[config.mk]
export PLATFORM = asap7
export DESIGN_NAME = ad9228_window_capture
export DESIGN_NICKNAME = d
export VERILOG_FILES = /design/src/rtl/ad9228_window_capture.sv
export SDC_FILE = /design/constraint.sdc
export NUM_CORES = 1
export LEC_CHECK = 0
export BUFFER_PORTS_ARGS = -buffer_cell BUFx2_ASAP7_75t_R
export CORE_UTILIZATION = 55
export CORNER = BC
export DETAILED_ROUTE_END_ITERATION = 6
export HOLD_SLACK_MARGIN = 8.0
export PLACE_DENSITY = 0.69
export SYNTH_ARGS = -nofsm -noshare
export SYNTH_HDL_FRONTEND = slang
export SYNTH_SLANG_ARGS = --single-unit
[constraint.sdc]
# times in ps, capacitances in fF
create_clock -name dco -period 400 [get_ports dco]
set_clock_uncertainty 15 [all_clocks]
set_input_delay 60 -clock dco [delete_from_list [all_inputs] [get_ports dco]]
set_output_delay 60 -clock dco [all_outputs]
set_load 2 [all_outputs]
[src/rtl/ad9228_window_capture.sv]
// Per-channel triggered window capture behind the AD9228 gearbox: pre-trigger ring, rising-edge trigger, stream readout.
// Define AD9228_SIGNED_SAMPLES_EN to compare samples against the threshold as two's complement.
module ad9228_window_capture #(
  parameter  int DATA_WIDTH = 12,
  parameter  int DEPTH      = 64,
  localparam int ADDR_W     = $clog2(DEPTH)
) (
  input  logic                  dco,
  input  logic                  rst,
  input  logic [DATA_WIDTH-1:0] sample_in,
  input  logic                  sample_valid_in,
  input  logic                  arm,
  input  logic [DATA_WIDTH-1:0] threshold,
  input  logic [ADDR_W-1:0]     pre_samples,
  input  logic [ADDR_W-1:0]     post_samples,
  output logic                  trig_out,
  output logic                  busy,
  output logic [DATA_WIDTH-1:0] m_data,
  output logic                  m_valid,
  input  logic                  m_ready,
  output logic                  m_last
);

  localparam logic [ADDR_W:0]   DEPTH_W = (ADDR_W+1)'(DEPTH);
  localparam logic [ADDR_W:0]   ONE_W   = (ADDR_W+1)'(1);
  localparam logic [ADDR_W-1:0] ONE_A   = ADDR_W'(1);

  typedef enum logic [2:0] {
    S_IDLE,
    S_FILL,
    S_WAIT_TRIG,
    S_POST,
    S_READOUT
  } state_t;

  state_t state, state_nxt;

  logic [DATA_WIDTH-1:0] mem [DEPTH];
  logic                  valid_d;
  logic                  strb;
  logic [DATA_WIDTH-1:0] thr_q;
  logic [ADDR_W-1:0]     pre_q, post_q;
  logic                  below;
  logic [ADDR_W-1:0]     wr_ptr, rd_ptr, trig_addr, rd_base;
  logic [ADDR_W-1:0]     cnt;
  logic [ADDR_W:0]       cnt_inc;
  logic [ADDR_W:0]       remaining;
  logic [ADDR_W-1:0]     post_eff, post_lim;
  logic [ADDR_W:0]       cfg_sum;
  logic                  accept, trig_hit, load, enter_readout;

  function automatic logic ge_thr(input logic [DATA_WIDTH-1:0] a, input logic [DATA_WIDTH-1:0] b);
`ifdef AD9228_SIGNED_SAMPLES_EN
    return ($signed(a) >= $signed(b));
`else
    return (a >= b);
`endif
  endfunction

  // Gearbox valid is a level; only its rising edge marks a new word.
  assign strb     = sample_valid_in & ~valid_d;
  assign cnt_inc  = {1'b0, cnt} + ONE_W;
  assign accept   = strb & ((state == S_FILL) | (state == S_WAIT_TRIG) | (state == S_POST));
  assign trig_hit = strb & (state == S_WAIT_TRIG) & below & ge_thr(sample_in, thr_q);
  assign load     = (state == S_READOUT) & (remaining != '0) & (~m_valid | m_ready);
  assign rd_base  = (state == S_WAIT_TRIG) ? wr_ptr : trig_addr;
  assign enter_readout = (state != S_READOUT) & (state_nxt == S_READOUT);

  // Post count is at least one and the whole window never exceeds the ring.
  always_comb begin
    post_eff = (post_samples == '0) ? ONE_A : post_samples;
    cfg_sum  = {1'b0, pre_samples} + {1'b0, post_eff};
    post_lim = (cfg_sum > DEPTH_W) ? ADDR_W'(DEPTH_W - {1'b0, pre_samples}) : post_eff;
  end

  always_ff @(posedge dco or posedge rst) begin
    if (rst) state <= S_IDLE;
    else     state <= state_nxt;
  end

  always_comb begin
    state_nxt = state;
    case (state)
      S_IDLE:      if (arm) state_nxt = (pre_samples == '0) ? S_WAIT_TRIG : S_FILL;
      S_FILL:      if (strb && (cnt_inc == {1'b0, pre_q})) state_nxt = S_WAIT_TRIG;
      S_WAIT_TRIG: if (trig_hit) state_nxt = (post_q == ONE_A) ? S_READOUT : S_POST;
      S_POST:      if (strb && (cnt_inc == {1'b0, post_q})) state_nxt = S_READOUT;
      S_READOUT:   if (m_valid && m_ready && m_last) state_nxt = S_IDLE;
      default:     state_nxt = S_IDLE;
    endcase
  end

  always_comb begin
    busy = (state != S_IDLE);
  end

  always_ff @(posedge dco) begin
    if (accept) mem[wr_ptr] <= sample_in;
  end

  // The output register doubles as the RAM read register; it only reloads when empty or being drained.
  always_ff @(posedge dco or posedge rst) begin
    if (rst) begin
      valid_d   <= 1'b0;
      trig_out  <= 1'b0;
      thr_q     <= '0;
      pre_q     <= '0;
      post_q    <= '0;
      below     <= 1'b0;
      cnt       <= '0;
      wr_ptr    <= '0;
      rd_ptr    <= '0;
      trig_addr <= '0;
      remaining <= '0;
      m_data    <= '0;
      m_valid   <= 1'b0;
      m_last    <= 1'b0;
    end else begin
      valid_d  <= sample_valid_in;
      trig_out <= trig_hit;
      if ((state == S_IDLE) && arm) begin
        thr_q  <= threshold;
        pre_q  <= pre_samples;
        post_q <= post_lim;
        below  <= 1'b0;
        cnt    <= '0;
      end
      if (accept) begin
        wr_ptr <= wr_ptr + ONE_A;
        below  <= ~ge_thr(sample_in, thr_q);
        cnt    <= cnt + ONE_A;
      end
      if (trig_hit) begin
        trig_addr <= wr_ptr;
        cnt       <= ONE_A;
      end
      if (enter_readout) begin
        rd_ptr    <= rd_base - pre_q;
        remaining <= {1'b0, pre_q} + {1'b0, post_q};
      end
      if (load) begin
        m_data    <= mem[rd_ptr];
        m_valid   <= 1'b1;
        m_last    <= (remaining == ONE_W);
        rd_ptr    <= rd_ptr + ONE_A;
        remaining <= remaining - ONE_W;
      end else if (m_valid && m_ready) begin
        m_valid <= 1'b0;
        m_last  <= 1'b0;
      end
    end
  end

endmodule

======== After elaboration in Yosys (flattened, before gate mapping) ========
Memories as Yosys holds them, arrays and structs flattened. A register that Yosys moved wholly into a read port is not among the register bits.
Cells that the tools add are included.
storage, ports and cells
  register bits after elaboration ......... 63
  bits in writable memories ............... 768
  input bits .............................. 41
  output and inout port bits .............. 16
  memories kept ........................... 1
cells by class
  add/sub/neg operators ................... 9
  magnitude comparators ................... 2
  equality and inequality tests ........... 10
  mux-type cells .......................... 25
  bitwise gates (word level) .............. 14
  reduce and logical (&&, ||, !) cells .... 14
memory list
  memory  depth  width  rd ports  clocked after Yosys merged registers in  wr ports  line  source
  mem     64     12     1         1                                        1         38    logic [DATA_WIDTH-1:0] mem [DEPTH];
operator list
  kind                                                                   count
  6-bit two-way mux                                                      8
  6-bit by 1-bit adder with 6-bit output, second input constant          3
  3-bit two-way mux                                                      6
  3-bit one-hot mux with 5 select lines                                  1
  6-bit by 6-bit adder with 7-bit output                                 2
  7-bit by 6-bit equality test with 1-bit output                         2
  7-bit two-way mux                                                      2
  12-bit greater-or-equal comparator                                     1
  6-bit logical NOT                                                      2
  1-bit AND                                                              8
  6-bit by 1-bit adder with 7-bit output, second input constant          1
  7-bit by 1-bit equality test with 1-bit output, second input constant  1
  7-bit > comparator, second input constant                              1
  1-bit two-way mux                                                      7
  7-bit nonzero test                                                     1
  7-bit by 1-bit subtractor with 7-bit output, second input constant     1
  3-bit by 2-bit equality test with 1-bit output, second input constant  2
  3-bit equality test, second input constant                             2
  6-bit by 1-bit equality test with 1-bit output, second input constant  1
  2-bit nonzero test                                                     3
  3-bit nonzero test                                                     2
  1-bit by 6-bit subtractor with 6-bit output, first input constant      1
  6-bit subtractor                                                       1
  1-bit logical AND                                                      5
  6 further kinds                                                        10

======== Depth between registers and ports, before layout ========
Gate-level depths: netlist (run 1).
  word-level depth ........................ 11
  mapped depth ............................ 16
  depth with buffers taken out ............ 14

======== Worst setup path before layout (run 1) ========
No wires, ideal clock.
  kind .................................... reg2reg
  start point ............................. register state[2]
  end point ............................... register rd_ptr[5]
  arrival ................................. 314.0 ps
  data required time ...................... 369.9 ps
  path slack .............................. 56.0 ps
  cell stages (with the launch flop) ...... 17
  buffers on the path ..................... 2
  clock period less this slack ............ 344.0 ps
  cell sequence ........................... DFFASRHQNx1 > BUFx3 > INVx1 > OR3x1 > BUFx2 > NAND2x1 > OA21x2 > NOR2x1 > MAJx2 > MAJx2 > FAx1 > INVx1 > FAx1 > XNOR2x2 > XNOR2x2 > OA211x2 > AOI21x1
on the way
  cells in the longest elaborated chain, start to end .. 9
  elaborated cells between the ends (all ways) .. 24
  classes of those cells .................. add/sub (1); eq/ne (6); mux (9); bitwise (6); reduce/logical (2)
ends and longest elaborated chain
  item                                            line        source
  from (decl)                                     36          state_t state, state_nxt;
  from (signal assigned)                          78          else state <= state_nxt;
  3-bit by 2-bit equality test with 1-bit output  64, 66, 83
  1-bit AND (3 in a row)                          64          assign trig_hit = strb & (state == S_WAIT_TRIG) & below & ge_thr(sample_in, thr_q);
  3-bit two-way mux                               86          S_WAIT_TRIG: if (trig_hit) state_nxt = (post_q == ONE_A) ? S_READOUT : S_POST;
  3-bit one-hot mux with 5 select lines           83          case (state)
  3-bit equality test                             67          assign enter_readout = (state != S_READOUT) & (state_nxt == S_READOUT);
  1-bit AND                                       67
  2-bit nonzero test (no source line)             -
  to (signal assigned)                            138         rd_ptr <= rd_base - pre_q;
  to (signal assigned)                            145         rd_ptr <= rd_ptr + ONE_A;
  to (decl)                                       44          logic [ADDR_W-1:0] wr_ptr, rd_ptr, trig_addr, rd_base;
Parallel ways exist; a longest one is shown, timed or not. The select of a mux whose other input is x is not followed.
A chain may end at the register's enable or synchronous reset.

======== Worst setup path after layout (run 1) ========
  start point ............................. register state[0]
  end point ............................... register rd_ptr[5]
Same word-level chain as after synthesis.

==> metrics.txt, run 1 <==
# TYPE chip_impl_metric gauge
chip_impl_info{name="synth.top_cells.by_count",value="797 x AO21x1, 768 x DFFHQNx1, 707 x NOR2x1"} 1
chip_impl_metric{name="overflow",unit=""} 0
chip_impl_metric{name="design.die.area",unit="um2"} 1200
chip_impl_metric{name="largest_stage_delay_on_the_critical_path",unit="ps"} 53
chip_impl_metric{name="synth_warnings",unit=""} 1
chip_impl_metric{name="post_cts_resized",unit=""} 0
chip_impl_metric{name="finalHoldViolCount",unit=""} 0
chip_impl_metric{name="clkPwrFrac",unit="%"} 17.3
chip_impl_metric{name="timing.final.setup_violations",unit=""} 0
chip_impl_metric{name="std_cell_rows",unit=""} 120
chip_impl_metric{name="period_needed",unit="ps"} 364
chip_impl_metric{name="synth.avg_cell_area",unit="um2"} 0.125
chip_impl_metric{name="boundaryPins",unit=""} 57
chip_impl_metric{name="multiInputGateArea",unit="um2"} 284
chip_impl_metric{name="global_route_wire_length_before_repair",unit="um"} 19100
chip_impl_metric{name="pwr_density_cell",unit="nW/um2"} 23500
chip_impl_metric{name="synth_top_cell_area_share",unit="%"} 38.2
chip_impl_metric{name="cts_post_setup_buffers_inserted",unit=""} 0
chip_impl_info{name="crit_family",value="adder cells"} 1
chip_impl_metric{name="grt_start_max_net_pins",unit=""} 77
chip_impl_metric{name="seq_area",unit="um2"} 252
chip_impl_info{name="hp-start",value="threshold[1]"} 1
chip_impl_info{name="reg2reg_to",value="rd_ptr[5]"} 1
chip_impl_info{name="worst_setup_path_start_kind",value="flip-flop"} 1
chip_impl_metric{name="reg2reg_setup_slack",unit="ps"} 36
chip_impl_metric{name="fin_ws",unit="ps"} 36.5
chip_impl_metric{name="worstPathArrival",unit="ps"} 411
chip_impl_metric{name="worstSkewPairLatency",unit="ps"} 81
chip_impl_info{name="postSynth.topFlopCell",value="DFFHQNx1"} 1
chip_impl_metric{name="cp.buffers_inverters",unit=""} 2
chip_impl_info{name="rr_startpoint",value="state[0]"} 1
chip_impl_metric{name="holdBufCountCts",unit=""} 84
chip_impl_metric{name="synth_sequential_area_ratio",unit="%"} 43.0
chip_impl_metric{name="cts-buffers-inserted",unit=""} 45
chip_impl_metric{name="layout-drive-gt1-share",unit="%"} 21.5
chip_impl_info{name="biggest_area_consumer_among_synthesized_cells",value="DFFHQNx1"} 1
chip_impl_metric{name="dp_hpwl",unit="um"} 8020
chip_impl_metric{name="avgViaCountPerCell",unit=""} 8.00
chip_impl_metric{name="postSynthCellCount",unit=""} 4694
chip_impl_metric{name="wl_per_cell",unit="um"} 2.59
chip_impl_metric{name="detail_route.wirelength.m2",unit="um"} 5150
chip_impl_metric{name="initial_utilization",unit="%"} 55.5
chip_impl_metric{name="fin_crit_sh",unit="%"} 90.9
chip_impl_metric{name="reg2regPathDepth",unit=""} 14
chip_impl_metric{name="worstHoldPathCells",unit=""} 5
chip_impl_metric{name="grt_util_all_layers",unit="%"} 12.6
chip_impl_metric{name="design.final.nets",unit=""} 4674
chip_impl_metric{name="worst-slew-pin-transition",unit="ps"} 199
chip_impl_metric{name="crit_path_max_fanout",unit=""} 8
chip_impl_metric{name="clk_pin_slew",unit="ps"} 16
chip_impl_metric{name="port-buffer-count",unit=""} 56
chip_impl_metric{name="m4_wire_length",unit="um"} 1300
chip_impl_info{name="outcome",value="completed"} 1
chip_impl_metric{name="netSwitchingPower",unit="W"} 0.00473
chip_impl_metric{name="floorplan.die.width",unit="um"} 34.7
chip_impl_info{name="min-delay-path-class",value="primary input to flip-flop"} 1
chip_impl_metric{name="final_core_utilization",unit="%"} 57.4
chip_impl_metric{name="slew_viol_final",unit=""} 0
chip_impl_metric{name="final.fill_count",unit=""} 5553
chip_impl_metric{name="part_of_the_power_in_registers",unit="%"} 42.2
chip_impl_metric{name="vias",unit=""} 39700
chip_impl_info{name="timing.critical_path.slowest_stage_cell",value="DFFASRHQNx1"} 1
chip_impl_metric{name="unique_masters_post_synth",unit=""} 46
chip_impl_metric{name="drt_iter0_markers",unit=""} 989
chip_impl_metric{name="cp_data_required_time",unit="ps"} 447
chip_impl_info{name="worst-setup-path-type",value="flip-flop to flip-flop"} 1
chip_impl_info{name="cts_tree",value="done"} 1
chip_impl_metric{name="drcViolationCount",unit=""} 0
chip_impl_metric{name="timing.fmax",unit="MHz"} 2750
chip_impl_info{name="ys_top_cells_by_area",value="DFFHQNx1 38%, AO21x1 12%, NOR2x1 11%, OA211x2 8.0%, NAND2x1 7.3%"} 1
chip_impl_metric{name="die-height",unit="um"} 34.7
chip_impl_info{name="setup_repair_after_global_routing_missed_its_margin",value="no"} 1
chip_impl_metric{name="ys_ff_latch",unit=""} 843
chip_impl_info{name="min_to",value="thr_q[1]"} 1
chip_impl_metric{name="clockBufferDepth",unit=""} 3
chip_impl_metric{name="postSynth.asyncResetShare",unit="%"} 8.90
chip_impl_info{name="cts.root.buffer_cell",value="BUFx8"} 1
chip_impl_metric{name="syn_area",unit="um2"} 587
chip_impl_info{name="path_cells",value="INVx1 -> OR3x1 -> NAND2x1 -> OA21x2 -> NOR2x1 -> MAJx2 -> MAJx2 -> FAx1 -> INVx1 -> FAx1 -> XNOR2x2 -> XNOR2x2 -> OA211x2 -> AOI21x1"} 1
chip_impl_metric{name="detail_route.first_pass.iterations",unit=""} 5
chip_impl_metric{name="internal-power",unit="W"} 0.00953
chip_impl_metric{name="diodes",unit=""} 0
chip_impl_metric{name="power_switching_share",unit="%"} 33.1
chip_impl_metric{name="wirelength",unit="um"} 12900
chip_impl_info{name="synth.most_common_cell",value="AO21x1"} 1
chip_impl_metric{name="worst_slew_margin_rel",unit="%"} 37.9
chip_impl_metric{name="critical_path_cell_count",unit=""} 14
chip_impl_metric{name="finalWeightedCongestion",unit=""} 0.586
chip_impl_metric{name="pre_cts_setup_slack",unit="ps"} 43.0
chip_impl_metric{name="p_leak",unit="nW"} 383
chip_impl_metric{name="combinationalPowerShare",unit="%"} 40.5
chip_impl_metric{name="area_growth",unit="%"} 3.38
chip_impl_metric{name="cts-htree-levels",unit=""} 2
chip_impl_metric{name="tritoncts_sink_count",unit=""} 843
chip_impl_metric{name="timing.max_cap.violations",unit=""} 0
chip_impl_metric{name="setup_tns",unit="ps"} 0
chip_impl_metric{name="worst_ir_drop_vdd",unit="V"} 0.0108
chip_impl_metric{name="m3_length",unit="um"} 6240
chip_impl_metric{name="drt.antenna.violating_nets",unit=""} 0
chip_impl_metric{name="first_global_vias",unit=""} 33500
chip_impl_metric{name="core_region_area",unit="um2"} 1060
chip_impl_info{name="endpoint_kind",value="flip-flop"} 1
[tightest hold or removal path, delay by kind of cell]
family                 cells  cell delay (ps)
AOI/OAI and AO/OA          1               15
buffers and inverters      4               46
[layout by cell type, fill, tap and decap left out, types with 75 or more instances in the layout]
cell,count
DFFHQNx1,768
OR3x1,122
AND2x2,89
TIEHIx1,75
OA211x2,400
OA21x2,117
NAND2x1,489
AO21x1,797
BUFx2,145
NOR2x1,707
DFFASRHQNx1,75
INVx1,445
[worst max path at each step]
| stage | from | to | slack (ps) |
|---|---|---|---|
| 6_report | state[0] | rd_ptr[5] | 36 |
| 5_1_grt | state[0] | rd_ptr[5] | 29 |
| 4_1_cts | state[0] | rd_ptr[5] | 39 |
| 3_5_place_dp | state[0] | rd_ptr[5] | 43 |
| 3_3_place_gp | state[0] | rd_ptr[5] | 41 |
| 2_1_floorplan | state[2] | rd_ptr[5] | 56 |
[state kept, by name, indices dropped and copies added (netlist names)]
signal / count
mem: 768
trig_out: 1
pre_q: 6
cnt: 6
trig_addr: 6
rd_ptr: 6
valid_d: 1
m_data: 12
post_q: 6
below: 1
remaining: 7
m_last: 1
wr_ptr: 6
thr_q: 12
m_valid: 1
state: 3
[layout make-up]
class | count | share of cell area [%]
tie | 75 | 0.541
timing repair buffer | 218 | 3.02
clock buffer | 71 | 3.09
inverter | 449 | 3.26
sequential | 843 | 41.6
multi-input combinational | 2993 | 46.9
clock inverter | 10 | 0.127
tap | 301 | 1.45
[metal layers]
| metal | vias to the layer above | part of all wire [%] | track usage (%) |
|---|---|---|---|
| M6 | 0 | 0 | 0 |
| M4 | 136 | 10 | 2.23 |
| M5 | 0 | 1.4 | 1.55 |
| M1 | 15300 | - | - |
| M7 | - | 0 | 0 |
| M2 | 22100 | 40 | 31.8 |
| M3 | 2141 | 48 | 25.7 |
[power groups by stage]
stage / sequential, W / clock [W] / combinational [W]
after floorplan: 0.00602 / 0 / 0.00516
after global placement: 0.00613 / 0 / 0.00562
after detailed placement: 0.00613 / 0 / 0.00565
after CTS: 0.00602 / 0.00248 / 0.00574
after global routing: 0.00608 / 0.00257 / 0.00600
final: 0.00602 / 0.00247 / 0.00577
[kinds of logic after synthesis]
logic type,after synthesis,synth area share [%]
AO/OA/AOI/OAI,1387,23.6
XOR/XNOR,35,0.957
adder cells (fa/ha/maj),11,0.346
buffers and inverters,857,8.50
flip-flops,843,43.0
other,1,0.00746
AND/OR/NAND/NOR,1560,23.6
[per-stage QoR]
stage / cells / power [W] / hold WS, ps / cell area (um2)
floorplan: 4768 / 0.0112 / 22.6 / 590
global placement: 4795 / 0.0118 / 23.8 / 581
detailed placement: 4795 / 0.0118 / 24.0 / 581
CTS: 4960 / 0.0142 / 8.08 / 606
global route: 4960 / 0.0146 / 8.94 / 606
finish: 4960 / 0.0143 / 14.4 / 606
No activity file was read; power rests on OpenSTA's default activity.
==> run 2: changes to the inputs <==
--- a/config.mk
+++ b/config.mk
@@ -6,11 +6,12 @@
 export NUM_CORES = 1
 export LEC_CHECK = 0
 export BUFFER_PORTS_ARGS = -buffer_cell BUFx2_ASAP7_75t_R
+export CORE_MARGIN = 0.5
 export CORE_UTILIZATION = 55
 export CORNER = BC
 export DETAILED_ROUTE_END_ITERATION = 6
 export HOLD_SLACK_MARGIN = 8.0
-export PLACE_DENSITY = 0.69
+export PLACE_DENSITY = 0.76
 export SYNTH_ARGS = -nofsm -noshare
 export SYNTH_HDL_FRONTEND = slang
 export SYNTH_SLANG_ARGS = --single-unit
==> run 2 against run 1 <==
Effect of this change:
- first-iteration DRC count fell by 1.3%
- clock-buffer cell count did not move
- critical path type unchanged
- sequential cell count did not move
- clock power fell by 5%
- sequential share of layout area rose by 0.096 points
- largest cell class unchanged
- critical path depth fell by 8
- routed wire length fell by 0.30%
- setup slack got worse by 23 ps
- final cell count fell by 0.26%
- combinational power rose by 0.9%
==> metrics.txt, run 2 (synthesis gave the netlist of run 1 again) <==
# TYPE chip_impl_metric gauge
chip_impl_metric{name="largest_stage_delay_on_the_critical_path",unit="ps"} 75
chip_impl_metric{name="cts-htree-levels",unit=""} 2
chip_impl_metric{name="finalWeightedCongestion",unit=""} 0.585
chip_impl_metric{name="grt_start_max_net_pins",unit=""} 157
chip_impl_metric{name="core_region_area",unit="um2"} 1060
chip_impl_metric{name="pre_cts_setup_slack",unit="ps"} 44.5
chip_impl_metric{name="boundaryPins",unit=""} 57
chip_impl_metric{name="initial_utilization",unit="%"} 55.5
chip_impl_metric{name="worst-slew-pin-transition",unit="ps"} 262
chip_impl_metric{name="floorplan.die.width",unit="um"} 33.7
chip_impl_metric{name="reg2reg_setup_slack",unit="ps"} 13
chip_impl_info{name="path_common_cell",value="OA211x2"} 1
chip_impl_metric{name="drcViolationCount",unit=""} 0
chip_impl_info{name="path_cells",value="BUFx24 -> OA211x2 -> OR3x1 -> AO33x2 -> OR4x1 -> OA211x2"} 1
chip_impl_metric{name="global_route_wire_length_before_repair",unit="um"} 19200
chip_impl_metric{name="area_growth",unit="%"} 3.14
chip_impl_metric{name="drt_iter0_markers",unit=""} 976
chip_impl_metric{name="design.die.area",unit="um2"} 1130
chip_impl_metric{name="vias",unit=""} 40000
chip_impl_info{name="cts_tree",value="done"} 1
chip_impl_metric{name="drt.antenna.violating_nets",unit=""} 0
chip_impl_metric{name="wl_per_cell",unit="um"} 2.59
chip_impl_metric{name="wirelength",unit="um"} 12800
chip_impl_metric{name="cts-buffers-inserted",unit=""} 43
chip_impl_metric{name="grt_util_all_layers",unit="%"} 13.2
chip_impl_metric{name="std_cell_rows",unit=""} 120
chip_impl_metric{name="finalHoldViolCount",unit=""} 0
chip_impl_metric{name="largest_register_ffs",unit=""} 768
chip_impl_metric{name="slew_viol_final",unit=""} 0
chip_impl_metric{name="avgViaCountPerCell",unit=""} 8.08
chip_impl_metric{name="first_global_vias",unit=""} 34300
chip_impl_metric{name="pwr_density_cell",unit="nW/um2"} 23400
chip_impl_metric{name="fin_crit_sh",unit="%"} 96.7
chip_impl_metric{name="detail_route.first_pass.iterations",unit=""} 4
chip_impl_metric{name="worstPathArrival",unit="ps"} 446
chip_impl_metric{name="tritoncts_sink_count",unit=""} 843
chip_impl_metric{name="post_cts_resized",unit=""} 0
chip_impl_metric{name="cp_data_required_time",unit="ps"} 459
chip_impl_metric{name="setup_tns",unit="ps"} 0
chip_impl_info{name="register_bank_with_the_most_flops",value="mem"} 1
chip_impl_metric{name="p_leak",unit="nW"} 381
chip_impl_info{name="worst-setup-path-type",value="flip-flop to flip-flop"} 1
chip_impl_metric{name="worst_ir_drop_vdd",unit="V"} 0.0111
chip_impl_metric{name="clk_pin_slew",unit="ps"} 17
chip_impl_metric{name="die-height",unit="um"} 33.7
chip_impl_metric{name="final_core_utilization",unit="%"} 57.2
chip_impl_metric{name="crit_path_max_fanout",unit=""} 156
chip_impl_info{name="most-common-layout-cells",value="797 x AO21x1, 768 x DFFHQNx1, 707 x NOR2x1, 489 x NAND2x1, 445 x INVx1"} 1
chip_impl_info{name="largestRegisters",value="mem (768), m_data (12), thr_q (12)"} 1
chip_impl_metric{name="finalPower",unit="W"} 0.0142
chip_impl_metric{name="diodes",unit=""} 0
chip_impl_info{name="endpoint_kind",value="flip-flop"} 1
chip_impl_metric{name="stdcell_area",unit="um2"} 605
chip_impl_info{name="setup_repair_after_global_routing_missed_its_margin",value="no"} 1
chip_impl_info{name="timing.critical_path.slowest_stage_cell",value="OA211x2"} 1
chip_impl_metric{name="port-buffer-count",unit=""} 56
chip_impl_metric{name="placed_standard_cell_area",unit="um2"} 581
chip_impl_metric{name="design.final.nets",unit=""} 4660
chip_impl_info{name="outcome",value="completed"} 1
chip_impl_metric{name="worstSkewPairLatency",unit="ps"} 82
chip_impl_metric{name="timing.final.setup_violations",unit=""} 0
chip_impl_metric{name="overflow",unit=""} 0
chip_impl_metric{name="period_needed",unit="ps"} 387
chip_impl_info{name="min-delay-path-class",value="primary input to flip-flop"} 1
chip_impl_metric{name="timing.max_cap.violations",unit=""} 0
chip_impl_metric{name="worst_slew_margin_rel",unit="%"} 18.2
chip_impl_info{name="cts.root.buffer_cell",value="BUFx8"} 1
chip_impl_info{name="crit_family",value="compound AO/OA/AOI/OAI gates"} 1
chip_impl_metric{name="timing.fmax",unit="MHz"} 2590
chip_impl_metric{name="layout-drive-gt1-share",unit="%"} 21.3
chip_impl_info{name="layout_commonest_cell",value="AO21x1"} 1
chip_impl_metric{name="fin_ws",unit="ps"} 13.2
chip_impl_info{name="worst_setup_path_start_kind",value="flip-flop"} 1
chip_impl_metric{name="cp.buffers_inverters",unit=""} 1
chip_impl_metric{name="clockBufferDepth",unit=""} 3
chip_impl_metric{name="dp_hpwl",unit="um"} 7930
==> run 2: changes by cell type in the layout (fill, tap and decap cells not counted), sizes merged <==
cell     previous run  this run
INV               459       455
BUF               289       277
CKINVDC             0         3
==> run 2: layout make-up <==
| cell class | instances | area (um2) |
|---|---|---|
| clock buffer | 71 | 17.0 |
| clock inverter | 9 | 1.57 |
| fill | 5297 | 452 |
| inverter | 449 | 19.8 |
| multi-input combinational | 2993 | 284 |
| sequential | 843 | 252 |
| tap | 301 | 8.78 |
| tie | 75 | 3.28 |
| timing repair buffer | 206 | 17.8 |
==> run 2: metrics by stage <==
stage                     cells  hold WS, ps
final                      4947         14.7
after global routing       4947         8.66
after CTS                  4947         8.08
after detailed placement   4791         23.9
after global placement     4791         23.8
after floorplan            4768         22.6
==> run 2: path summary, 6_finish.rpt <==
kind,from,end,cells after the start
worst max-delay path,rd_ptr[1],m_data[3],6
worst min-delay path,sample_in[2],mem[2][2],4
worst max register to register,rd_ptr[1],m_data[3],6
worst min register to register,below,below,1
max in group asynchronous,rst,thr_q[6],3
min in group asynchronous,rst,below,2
==> run 2: worst register-to-register path: cells and delay by family, from the launching register on <==
family	cells	stage delay, ps
buffers and inverters	1	43
DFF	1	70
and+or+nand+nor	2	49
AOI/OAI and AO/OA	3	208
==> run 2: per-layer routing <==
| metal | global-route usage (%) | up-vias | wire length, um | share of wire [%] |
|---|---|---|---|---|
| M6 | 0 | 0 | 5 | 0.039 |
| M7 | 0 | - | 0 | 0 |
| M2 | 33.0 | 22100 | 4850 | 38 |
| M5 | 1.42 | 4 | 170 | 1.3 |
| M3 | 27.1 | 2470 | 6220 | 48 |
| M1 | - | 15300 | - | - |
| M4 | 2.61 | 143 | 1580 | 12 |
==> run 2: repair_timing <==
item / 4_1_cts / 5_1_grt
hold buffers: 76 / 0
hold endpoints to repair: 44 / 0
setup buffers: 0 / 0
==> run 2: report_power, final <==
part	internal, W	switching [W]	total (W)
clock	0.00119	0.00115	0.00234
combinational	0.00314	0.00268	0.00582
sequential	0.00511	0.000912	0.00602
==> run 3: changes to the inputs <==
--- a/config.mk
+++ b/config.mk
@@ -5,7 +5,9 @@
 export SDC_FILE = /design/constraint.sdc
 export NUM_CORES = 1
 export LEC_CHECK = 0
+export ABC_AREA = 1
 export BUFFER_PORTS_ARGS = -buffer_cell BUFx2_ASAP7_75t_R
+export CAP_MARGIN = 20
 export CORE_MARGIN = 0.5
 export CORE_UTILIZATION = 55
 export CORNER = BC
==> run 3 against run 2 <==
Effect of this change:
- the run now ends with slew limit unresolved
- global-route usage grew 0.79 points
- sequential cell count is the same
- final cell count grew 6.9%
- register-to-register slack gained 4 ps
==> metrics.txt, run 3 <==
# TYPE chip_impl_metric gauge
chip_impl_info{name="outcome",value="complete, but fails checks"} 1
chip_impl_info{name="violations",value="slew limit"} 1
chip_impl_metric{name="worstPathArrival",unit="ps"} 429
chip_impl_metric{name="floorplan.die.width",unit="um"} 34.3
chip_impl_metric{name="cts-buffers-inserted",unit=""} 44
chip_impl_metric{name="detail_route.first_pass.iterations",unit=""} 4
chip_impl_metric{name="synth_sequential_area_ratio",unit="%"} 41.3
chip_impl_metric{name="diodes",unit=""} 0
chip_impl_metric{name="m4_wire_length",unit="um"} 1810
chip_impl_metric{name="final_core_utilization",unit="%"} 57.4
chip_impl_metric{name="netSwitchingPower",unit="W"} 0.00471
chip_impl_metric{name="drcViolationCount",unit=""} 0
chip_impl_metric{name="groute.layer.m4.usage",unit="%"} 2.54
chip_impl_metric{name="vias",unit=""} 42300
chip_impl_metric{name="internal-power",unit="W"} 0.00814
chip_impl_metric{name="timing.final.setup_violations",unit=""} 0
chip_impl_metric{name="slew_viol_final",unit=""} 8
chip_impl_metric{name="avgViaCountPerCell",unit=""} 8.00
chip_impl_metric{name="dp_hpwl",unit="um"} 8570
chip_impl_metric{name="wirelength",unit="um"} 14000
chip_impl_metric{name="placed_standard_cell_area",unit="um2"} 609
chip_impl_info{name="cts_tree",value="done"} 1
chip_impl_metric{name="m3_length",unit="um"} 6770
chip_impl_metric{name="cts-htree-levels",unit=""} 2
chip_impl_metric{name="stdcell_area",unit="um2"} 634
chip_impl_metric{name="clkPwrFrac",unit="%"} 18.5
chip_impl_info{name="synth.top_cells.by_count",value="1083 x AO21x1, 768 x DFFHQNx1, 664 x NOR2x1"} 1
chip_impl_metric{name="drt_iter0_markers",unit=""} 940
chip_impl_metric{name="synth.avg_cell_area",unit="um2"} 0.123
chip_impl_metric{name="fin_crit_sh",unit="%"} 95.7
chip_impl_metric{name="ys_ff_latch",unit=""} 843
chip_impl_metric{name="area_growth",unit="%"} 3.87
chip_impl_metric{name="first_global_vias",unit=""} 36600
chip_impl_metric{name="unique_masters_post_synth",unit=""} 46
chip_impl_info{name="rr_startpoint",value="rd_ptr[0]"} 1
chip_impl_metric{name="design.final.nets",unit=""} 4993
chip_impl_metric{name="worst_slew_margin_rel",unit="%"} -0.259
chip_impl_metric{name="grt_util_m2",unit="%"} 35.1
chip_impl_info{name="worst-setup-path-type",value="flip-flop to flip-flop"} 1
chip_impl_info{name="startpoint_of_the_most_critical_setup_path",value="rd_ptr[0]"} 1
chip_impl_metric{name="tritoncts_sink_count",unit=""} 843
chip_impl_metric{name="timing.fmax",unit="MHz"} 2610
chip_impl_info{name="postSynth.topFlopCell",value="DFFHQNx1"} 1
chip_impl_metric{name="postSynthCellCount",unit=""} 4949
chip_impl_metric{name="worst-slew-pin-transition",unit="ps"} 321
chip_impl_metric{name="worstSkewPairLatency",unit="ps"} 81
chip_impl_metric{name="combinationalPowerShare",unit="%"} 44.2
chip_impl_metric{name="largest_register_ffs",unit=""} 768
chip_impl_metric{name="setup_tns",unit="ps"} 0
chip_impl_metric{name="grt_util_all_layers",unit="%"} 14.0
chip_impl_metric{name="drt.antenna.violating_nets",unit=""} 0
chip_impl_metric{name="part_of_the_power_in_registers",unit="%"} 37.3
chip_impl_metric{name="core_region_area",unit="um2"} 1100
chip_impl_metric{name="post_cts_resized",unit=""} 0
chip_impl_metric{name="cts_post_setup_buffers_inserted",unit=""} 0
chip_impl_metric{name="timing.max_cap.violations",unit=""} 0
chip_impl_metric{name="crit_path_max_fanout",unit=""} 90
chip_impl_metric{name="boundaryPins",unit=""} 57
chip_impl_metric{name="die-height",unit="um"} 34.3
chip_impl_info{name="most-common-layout-cells",value="1083 x AO21x1, 768 x DFFHQNx1, 662 x NOR2x1, 523 x NAND2x1, 499 x INVx1"} 1
chip_impl_info{name="synth.most_common_cell",value="AO21x1"} 1
chip_impl_metric{name="design.die.area",unit="um2"} 1180
chip_impl_metric{name="port-buffer-count",unit=""} 56
chip_impl_info{name="layout_commonest_cell",value="AO21x1"} 1
chip_impl_metric{name="syn_area",unit="um2"} 610
chip_impl_info{name="register_bank_with_the_most_flops",value="mem"} 1
chip_impl_metric{name="global_route_wire_length_before_repair",unit="um"} 20800
chip_impl_metric{name="clk_pin_slew",unit="ps"} 15
chip_impl_metric{name="finalHoldViolCount",unit=""} 0
chip_impl_info{name="ys_top_cells_by_area",value="DFFHQNx1 37%, AO21x1 16%, NOR2x1 9.5%, NAND2x1 7.5%, OA21x2 5.9%"} 1
chip_impl_metric{name="p_leak",unit="nW"} 417
chip_impl_metric{name="wl_per_cell",unit="um"} 2.64
chip_impl_info{name="cts.root.buffer_cell",value="BUFx8"} 1
chip_impl_metric{name="synth_top_cell_area_share",unit="%"} 36.7
chip_impl_metric{name="detail_route.wirelength.m2",unit="um"} 5180
chip_impl_info{name="endpoint_kind",value="flip-flop"} 1
chip_impl_metric{name="worst_ir_drop_vdd",unit="V"} 0.00918
chip_impl_metric{name="cp_data_required_time",unit="ps"} 446
chip_impl_metric{name="pwr_density_cell",unit="nW/um2"} 20300
chip_impl_metric{name="finalWeightedCongestion",unit=""} 0.572
chip_impl_metric{name="overflow",unit=""} 0
chip_impl_metric{name="clockBufferDepth",unit=""} 3
chip_impl_metric{name="period_needed",unit="ps"} 383
chip_impl_info{name="worst_setup_path_start_kind",value="flip-flop"} 1
chip_impl_info{name="biggest_area_consumer_among_synthesized_cells",value="DFFHQNx1"} 1
chip_impl_info{name="setup_repair_after_global_routing_missed_its_margin",value="no"} 1
chip_impl_metric{name="grt_start_max_net_pins",unit=""} 95
chip_impl_info{name="grt_busiest_layer",value="M2"} 1
chip_impl_metric{name="grtUsagem3",unit="%"} 28.7
chip_impl_metric{name="layout-drive-gt1-share",unit="%"} 16.6
chip_impl_metric{name="synth_warnings",unit=""} 1
chip_impl_metric{name="std_cell_rows",unit=""} 123
chip_impl_metric{name="power_switching_share",unit="%"} 36.7
chip_impl_metric{name="finalPower",unit="W"} 0.0129
chip_impl_info{name="min-delay-path-class",value="primary input to async pin"} 1
chip_impl_metric{name="initial_utilization",unit="%"} 55.3
chip_impl_metric{name="postSynth.asyncResetShare",unit="%"} 8.90
chip_impl_info{name="largestRegisters",value="mem (768), m_data (12), thr_q (12)"} 1
[run 3: cell count changes after synthesis, sizes merged, moves of 46 or more]
| cell | change |
|---|---|
| OA211 | -398 |
| INV | +58 |
| OR3 | -121 |
| NAND2 | +46 |
| OA21 | +235 |
| AO21 | +285 |
| OAI21 | +107 |
| AND2 | -59 |
| AOI21 | +130 |
[run 3: path summary, 6_finish.rpt]
check                               end  slack, ps  depth (start not counted)
setup reg to reg             m_data[10]         17                          8
hold / removal             remaining[4]         14                          3
hold reg to reg              mem[60][0]         30                          2
max in group asynchronous      thr_q[0]        274                          4
setup / recovery             m_data[10]         17                          8
min in group dco              post_q[1]         15                          5
[run 3: critical path, stage by stage (launching register included)]
cell	delay, ps
DFFASRHQNx1	68
BUFx6f	36
AO21x1	51
AO21x1	17
AO21x1	16
AO21x1	18
AOI21x1	15
OAI21x1	16
AOI21x1	10
[run 3: what timing repair did]
action                                 in CTS  in global routing
setup endpoints to repair                   0                  0
hold buffers                               92                  0
endpoints found under the hold margin      68                  0
[run 3: final cells by class]
type	instances	area [um2]
fillers	5671	471
multi-input cells	3188	304
repair buffers	285	24.6
well taps	308	8.98
clock inverters	12	0.977
tie cells	75	3.28
inverters	507	22.4
clock buffers	68	17.4
flip-flops and latches	843	252
[run 3: layer usage]
metal  vias to the layer above  part of all wire, %
M3                        2688                   48
M1                       15900                    -
M7                           -                    0
M2                       23500                   37
M6                           0                    0
M5                           2                  1.5
M4                         160                   13
[run 3: cells by family after synthesis]
kind of cell	Yosys count	share of synthesized area, %
AOI/OAI and AO/OA	1774	28.3
and+or+nand+nor	1358	20.0
buffers and inverters	917	8.87
DFF	843	41.3
xor gates and xnor gates	48	1.27
adders and majority gates	8	0.268
other	1	0.00717
[run 3: power by group through the flow]
stage / clock network (W) / logic, W / registers [W]
2_1_floorplan: 0 / 0.00492 / 0.00483
3_3_place_gp: 0 / 0.00549 / 0.00491
3_5_place_dp: 0 / 0.00552 / 0.00491
4_1_cts: 0.00238 / 0.00559 / 0.00480
5_1_grt: 0.00246 / 0.00585 / 0.00482
6_report: 0.00238 / 0.00568 / 0.00479
[run 3: per-stage QoR]
stage	instances	setup WS (ps)	hold WS (ps)
2_1_floorplan	5023	27.5	28.1
3_3_place_gp	5114	36.4	29.0
3_5_place_dp	5114	37.7	29.0
4_1_cts	5286	33.0	8.07
5_1_grt	5286	22.2	9.98
6_report	5286	17.1	14.1
